## src/rtl/pipe_trace_buffer.sv

```systemverilog
// Timestamped capture buffer: fill-and-stop or circular-with-trigger capture,
// drained oldest-first over a valid/ready read port.
module pipe_trace_buffer #(
  parameter int W     = 32,
  parameter int DEPTH = 64,
  parameter int AW    = 6,
  parameter int POST  = 16,
  parameter int TSW   = 16
) (
  input  logic           clk,
  input  logic           reset,
  input  logic           arm,
  input  logic           mode,
  input  logic           trig,
  input  logic           sample_en,
  input  logic [W-1:0]   sample_data,
  input  logic           rd_ready,
  output logic           rd_valid,
  output logic [W-1:0]   rd_data,
  output logic [TSW-1:0] rd_ts,
  output logic [1:0]     state,
  output logic [AW:0]    count,
  output logic           overflow
);

  typedef enum logic [1:0] {
    S_IDLE     = 2'd0,
    S_CAPTURE  = 2'd1,
    S_POSTTRIG = 2'd2,
    S_READOUT  = 2'd3
  } state_t;

  localparam logic [AW:0] FULL = (AW+1)'(DEPTH);

  state_t          st, st_n;
  logic [AW-1:0]   wptr, wptr_n, rptr, rptr_n, post_cnt, post_cnt_n;
  logic [AW:0]     count_n, remaining, remaining_n;
  logic            overflow_n, mode_q, mode_n;
  logic [TSW-1:0]  ts;
  logic            wr_en, xfer;

  logic [W-1:0]    mem_data [DEPTH];
  logic [TSW-1:0]  mem_ts   [DEPTH];

  assign state    = st;
  assign rd_valid = (st == S_READOUT) && (remaining != '0);
  assign xfer     = rd_valid && rd_ready;
  assign rd_data  = rd_valid ? mem_data[rptr] : '0;
  assign rd_ts    = rd_valid ? mem_ts[rptr]   : '0;

  always_comb begin
    st_n        = st;
    wptr_n      = wptr;
    rptr_n      = rptr;
    post_cnt_n  = post_cnt;
    count_n     = count;
    remaining_n = remaining;
    overflow_n  = overflow;
    mode_n      = mode_q;
    wr_en       = 1'b0;

    case (st)
      S_IDLE: begin
        if (arm) begin
          st_n       = S_CAPTURE;
          wptr_n     = '0;
          count_n    = '0;
          overflow_n = 1'b0;
          mode_n     = mode;
        end
      end

      S_CAPTURE, S_POSTTRIG: begin
        if (st == S_CAPTURE && arm) begin
          wptr_n     = '0;
          count_n    = '0;
          overflow_n = 1'b0;
          mode_n     = mode;
        end else begin
          if (sample_en) begin
            wr_en  = 1'b1;
            wptr_n = wptr + 1'b1;
            if (count == FULL) overflow_n = 1'b1;
            else               count_n    = count + 1'b1;
          end
          if (st == S_CAPTURE) begin
            if (!mode_q) begin
              if (sample_en && count == FULL - 1'b1) st_n = S_READOUT;
            end else if (trig) begin
              // the trigger-cycle sample is stored but not counted in the window
              st_n       = S_POSTTRIG;
              post_cnt_n = AW'(POST);
            end
          end else if (sample_en) begin
            post_cnt_n = post_cnt - 1'b1;
            if (post_cnt == AW'(1)) st_n = S_READOUT;
          end
        end
        // once wrapped, the oldest entry sits where the next write would land
        if (st_n == S_READOUT) begin
          rptr_n      = (count_n == FULL) ? wptr_n : '0;
          remaining_n = count_n;
        end
      end

      S_READOUT: begin
        if (xfer) begin
          rptr_n      = rptr + 1'b1;
          remaining_n = remaining - 1'b1;
          if (remaining == (AW+1)'(1)) st_n = S_IDLE;
        end
      end

      default: st_n = S_IDLE;
    endcase
  end

  always_ff @(posedge clk) begin
    if (reset) begin
      st        <= S_IDLE;
      wptr      <= '0;
      rptr      <= '0;
      post_cnt  <= '0;
      count     <= '0;
      remaining <= '0;
      overflow  <= 1'b0;
      mode_q    <= 1'b0;
      ts        <= '0;
    end else begin
      st        <= st_n;
      wptr      <= wptr_n;
      rptr      <= rptr_n;
      post_cnt  <= post_cnt_n;
      count     <= count_n;
      remaining <= remaining_n;
      overflow  <= overflow_n;
      mode_q    <= mode_n;
      ts        <= ts + 1'b1;
    end
  end

  always_ff @(posedge clk) begin
    if (wr_en && !reset) begin
      mem_data[wptr] <= sample_data;
      mem_ts[wptr]   <= ts;
    end
  end

endmodule
```

## config.mk

```make
export PLATFORM = asap7
export DESIGN_NAME = pipe_trace_buffer
export DESIGN_NICKNAME = d
export VERILOG_FILES = /design/src/rtl/pipe_trace_buffer.sv
export SDC_FILE = /design/constraint.sdc
export NUM_CORES = 2
export LEC_CHECK = 0
export BUFFER_PORTS_ARGS = -buffer_cell BUFx2_ASAP7_75t_R
export CORE_AREA = 1 1 69.9 70.1
export CORNER = TC
export DETAILED_ROUTE_END_ITERATION = 8
export DIE_AREA = 0 0 70.9 71.1
export GPL_TIMING_DRIVEN = 0
export REMOVE_ABC_BUFFERS = 1
export SLEW_MARGIN = 20
export SYNTH_ARGS = -nofsm -noshare
export SYNTH_HDL_FRONTEND = slang
export SYNTH_SLANG_ARGS = --single-unit
```

## constraint.sdc

```tcl
# times in ps, capacitances in fF
create_clock -name clk -period 595 [get_ports clk]
set_input_delay 59.5 -clock clk [delete_from_list [all_inputs] [get_ports clk]]
set_output_delay 59.5 -clock clk [all_outputs]
set_load 10 [all_outputs]
```

== After elaboration in Yosys (flattened, before gate mapping) ==
Memory sizes are Yosys's and may differ from the RTL's. A register that Yosys moved wholly into a read port is not among the register bits.
Cells that the tools add are included.

* Flip-flop bits (word level): 52
* Bits in writable memories: 3,072
* Input port bits: 39
* Output and inout bits: 59
* Word-level logic and storage cells: 106
* Memories kept: 2

{| class="wikitable"
|+ Memory list
! name !! words !! bits a word !! read ports !! clocked after memory_dff !! wr ports !! RTL line !! source
|-
| mem_data || 64 || 32 || 1 || 1 || 1 || 42 || <nowiki>logic [W-1:0] mem_data [DEPTH];</nowiki>
|-
| mem_ts || 64 || 16 || 1 || 1 || 1 || 43 || <nowiki>logic [TSW-1:0] mem_ts [DEPTH];</nowiki>
|}

* Add/subtract/negate cells: 6
* Eq/ne operators: 18
* Multiplexer cells: 52
* Bitwise logic cells: 1
* Reduce and logical (&&, ||, !) cells: 18

{| class="wikitable"
|+ Operator list
! cell !! number
|-
| two-way mux 6 bit || 14
|-
| two-way mux 7 bit || 7
|-
| two-way mux 32 bit || 1
|-
| one-hot mux 7 bit (2 select lines) || 2
|-
| one-hot mux 6 bit (2 select lines) || 2
|-
| two-way mux 2 bit || 11
|-
| adder 16 x 1 -> 16 bit, second input constant || 1
|-
| two-way mux 16 bit || 1
|-
| == test 7 bit, second input constant || 2
|-
| adder 6 x 1 -> 6 bit, second input constant || 2
|-
| inequality test 2 bit, second input constant || 6
|-
| two-way mux 1 bit || 11
|-
| AND reduction 3 bit || 3
|-
| adder 7 x 1 -> 7 bit, second input constant || 1
|-
| == test 7 x 1 -> 1 bit, second input constant || 1
|-
| == test 7 x 6 -> 1 bit, second input constant || 1
|-
| nonzero test 7 bit || 1
|-
| subtractor 7 x 1 -> 7 bit, second input constant || 1
|-
| == test 2 bit, second input constant || 3
|-
| == test 6 x 1 -> 1 bit, second input constant || 1
|-
| inequality test 3 bit, second input constant || 2
|-
| one-hot mux 2 bit (3 select lines) || 1
|-
| nonzero test 2 bit || 3
|-
| subtractor 6 x 1 -> 6 bit, second input constant || 1
|-
| 11 further kinds || 16
|}

== Depth between registers and ports, before layout ==
* Depth in word-level cells: 12
* Gate-level depth with buffers: 11
* Mapped depth without buffers: 7

== Worst setup path before layout ==
Ideal clock, no wire load.

* Path type: flip-flop to output port
* Start point: register (tool-made name)
* End point: output port rd_ts[4]
* Data arrival time: 370.6 ps
* Path slack: 164.9 ps
* Stages on the path, launching flop included: 10
* Path buffers: 5
* Cell sequence: DFFHQNx1 > BUFx2 > BUFx3 > BUFx2 > BUFx2 > BUFx2 > AOI21x1 > OR3x1 > AO33x2 > AO21x1

{| class="wikitable"
|+ RTL lines
! element !! RTL line !! source
|-
| to (decl) || 20 || <nowiki>output logic [TSW-1:0] rd_ts,</nowiki>
|}

==> out/summary.txt <==
HPWL Detailed -> 45.0 mm
Clock share of power -> 43.1%
Die area -> 5040 um2
Post-synthesis xor/xnor area fraction -> 0.188%
Clk sinks -> 3,130
Root buffer cell -> BUFx16f
Unrepaired setup endpoints after global routing -> true
Area growth from synthesis to layout -> 12.8%
Worst-margin pin slew -> 251 ps
Proportion of layout cells with a drive suffix above 1 -> 31.1%
M3 routed WL -> 33.2 mm
Post-Synthesis Cell Area -> 2130 um2
First-pass GRT wire length -> 93.6 mm
Chip Height -> 71.1 um
Synth async-reset ratio -> 0%
Worst endpoint required time -> 536 ps
Setup-failing EPs final -> 48
Logic pwr share -> 8.3%
Antenna viol nets, final -> 0
Pwr Density -> 5670 nW/um2
WL final -> 69.3 mm
Core Area -> 4740 um2
Crit path DAT -> 759 ps
Post-synthesis simple-gate area fraction -> 22.5%
Finished Layout Cells -> 17,800
Synth area leaders -> DFFHQNx1 (43%), AO21x1 (11%), OA211x2 (6.8%)
Max-cap viol count -> 0
Drc violations -> 0
DIE WIDTH -> 70.9 um
Clock Tree Buf Depth -> 4
Antenna cells -> 0
Worst setup path end -> rd_data[12]
Hold crit path type -> in -> reg
Commonest non-fill, non-tap cell in the layout -> DFFHQNx1
Per-cell routed wire length -> 3.90 um
Reg2reg path depth -> 13
R2R Path Start -> state[0]
Violated checks -> setup timing
Clk_skew -> 13.7 ps
Synth Register Bits -> 3,130
Crit path capture type -> primary output
Post-synthesis adder-cell area fraction -> 0%
Compound-cell area share of the yosys netlist -> 26.1%
CTS tree -> built
Max H-tree Level -> 4
Switching share of power -> 22.1%
Pin count of the biggest net entering global routing -> 63
Std-Cell Rows -> 255
Fin crit share -> 137%
Levels on crit path -> 20
Synth area leader -> DFFHQNx1
Mapped Cells -> 16,900
CP cell instances -> BUFx12f, BUFx12f, BUFx16f, BUFx16f, BUFx16f, BUFx16f, BUFx16f, INVx13, BUFx16f, BUFx24, BUFx24, BUFx3, BUFx16f, OA211x2, OR3x1, OA211x2, OR3x1, OA211x2, AO21x2, BUFx6f
TritonCTS Buffers -> 176
Vias in the first global route -> 130,000
Leakage power -> 2920 nW
Buffers on Ports -> 97
Fmax -> 1220 MHz
Vias -> 160,000
Worst path max stage delay -> 69 ps
Final Hold Fails -> 0
Status -> finished with violations
Worst path buffer plus inverter count -> 14
Cells after DPL -> 16,900
M2 WL -> 25.4 mm
Share of power burned in registers -> 48.6%
CP Max Fanout -> 5
Minimum clock period -> 818 ps
Final setup TNS -> -9372 ps
Critical R2R Capture -> mem_ts[50][14]
Starting Density -> 44.9%
Yosys warnings -> 1
Clk Latency, worst-skew pair -> 132 ps
Avg Vias per Cell -> 9.02
Slowest-stage cell, CP -> DFFHQNx3
Slew Limit Fails -> 0
Gr ovfl total -> 0
Yosys top cell area share -> 42.9%
Layout net count -> 16,900
CP top delay family -> buffers and inverters
First-pass DRT Iterations -> 5
Most used cell, CP -> BUFx16f
Total Routing Usage GR -> 15.8%
CP startpoint kind -> flop
M4 Wirelength -> 9.22 mm
Kind of critical path -> reg -> out
Commonest cells after routing, fill and taps aside -> DFFHQNx1 (3,106), AO21x1 (2,586), NAND2x1 (1,546)
Worst-path clk slew -> 17 ps
Setup ws final -> -223 ps
Largest family of logic cells by synthesized area -> compound AO/OA/AOI/OAI gates
Reg2Reg Setup Slack -> 11 ps
Slew HR -> 21.6%
Most used flip-flop cell after synthesis -> DFFHQNx1
Switching power total -> 3.01 mW
Iteration-0 DRC Markers -> 3,929
Max VDD drop -> 3390 uV
Pint -> 10.6 mW
Synthesized area per cell -> 0.126 um2
Yosys cell types -> 41
Placer Congestion -> 0.556
IO Pins -> 98
Seq/Total Area, Yosys -> 42.9%
## power by group through the flow
stage / logic, mW / registers [mW] / clock network, mW
final: 1.13 / 6.62 / 5.87
after global routing: 1.17 / 6.62 / 6.03
after CTS: 1.12 / 6.63 / 5.85
after detailed placement: 1.05 / 6.82 / 0
after global placement: 1.23 / 6.87 / 0
after floorplan: 0.924 / 6.84 / 0
## logic make-up after synthesis
kind of cell / Yosys count
buf+inv: 2883
compound gates: 5405
simple gates: 5439
flops: 3130
xor+xnor: 25
## synthesized netlist by cell type, types with 40 or more instances
| cell | count |
|---|---|
| OR4x1 | 123 |
| OA21x2 | 517 |
| BUFx3 | 128 |
| AO21x1 | 2610 |
| OR3x1 | 284 |
| AOI21x1 | 797 |
| NOR2x1 | 1253 |
| OA211x2 | 1241 |
| DFFHQNx1 | 3130 |
| OR2x2 | 150 |
| BUFx2 | 1547 |
| AND3x1 | 632 |
| AND2x2 | 1382 |
| INVx1 | 1195 |
| OA33x2 | 40 |
| NAND2x1 | 1549 |
| AOI211x1 | 70 |
## stage by stage
step	area (um2)	power (mW)	utilization [%]	hold WS, ps	setup WS, ps
floorplan	2000	7.77	-	50.6	-18372
global placement	2030	8.10	42.9	51.9	-35512
detailed placement	2230	7.87	47.0	52.1	-366
CTS	2390	13.6	50.5	1.03	-239
global route	2400	13.8	50.7	17.5	-245
finish	2400	13.6	50.7	31.9	-223
## per-layer routing
layer	GRT usage [%]	part of all wire, %	vias to the layer above
M4	4.76	13	824
M5	2.30	2.2	16
M6	0	0.0087	6
M1	-	-	56200
M2	37.5	37	91700
M3	32.2	48	11500
M7	0.0577	0.052	-
## cell type report
class / count / area, um2
multi-input cells: 10900 / 1040
clock inverters: 41 / 3.85
repair inverters: 1 / 0.117
flip-flops and latches: 3130 / 913
repair buffers: 1481 / 274
inverters: 1197 / 53.5
fillers: 23000 / 2340
well taps: 767 / 22.4
clock buffers: 274 / 93.5
## worst min path at each step
stage	endpoint	cells past startpoint	startpoint
after global routing	mem_data[13][31]	6	sample_data[31]
after global placement	mem_ts[60][1]	1	mem_ts[60][1]
after CTS	mem_data[28][13]	5	sample_data[13]
final	mem_data[28][13]	5	sample_data[13]
after detailed placement	mem_ts[60][1]	1	mem_ts[60][1]
after floorplan	mem_ts[30][14]	1	mem_ts[30][14]
## flip-flops by register name, indices dropped and copies added (netlist names), 6 cells and up, named ones only
signal / flops
mem_data: 2048
mem_ts: 1024
ts: 16
count: 7
remaining: 7
post_cnt: 6
rptr: 6
wptr: 6
## worst register-to-register path: cells and delay by family (launching register included)
kind	cells	stage delay, ps
simple gates	4	183
compound gates	2	69
buf+inv	7	252
flops	1	63
## what timing repair did
item	4_1_cts	5_1_grt
hold buffers	169	0
pin swaps	162	105
gates resized for setup	382	67
endpoints found under the hold margin	1077	0
cloned	107	9
setup buffers	194	39
setup endpoints to repair	274	117
Power figures use the tool's default switching activity.
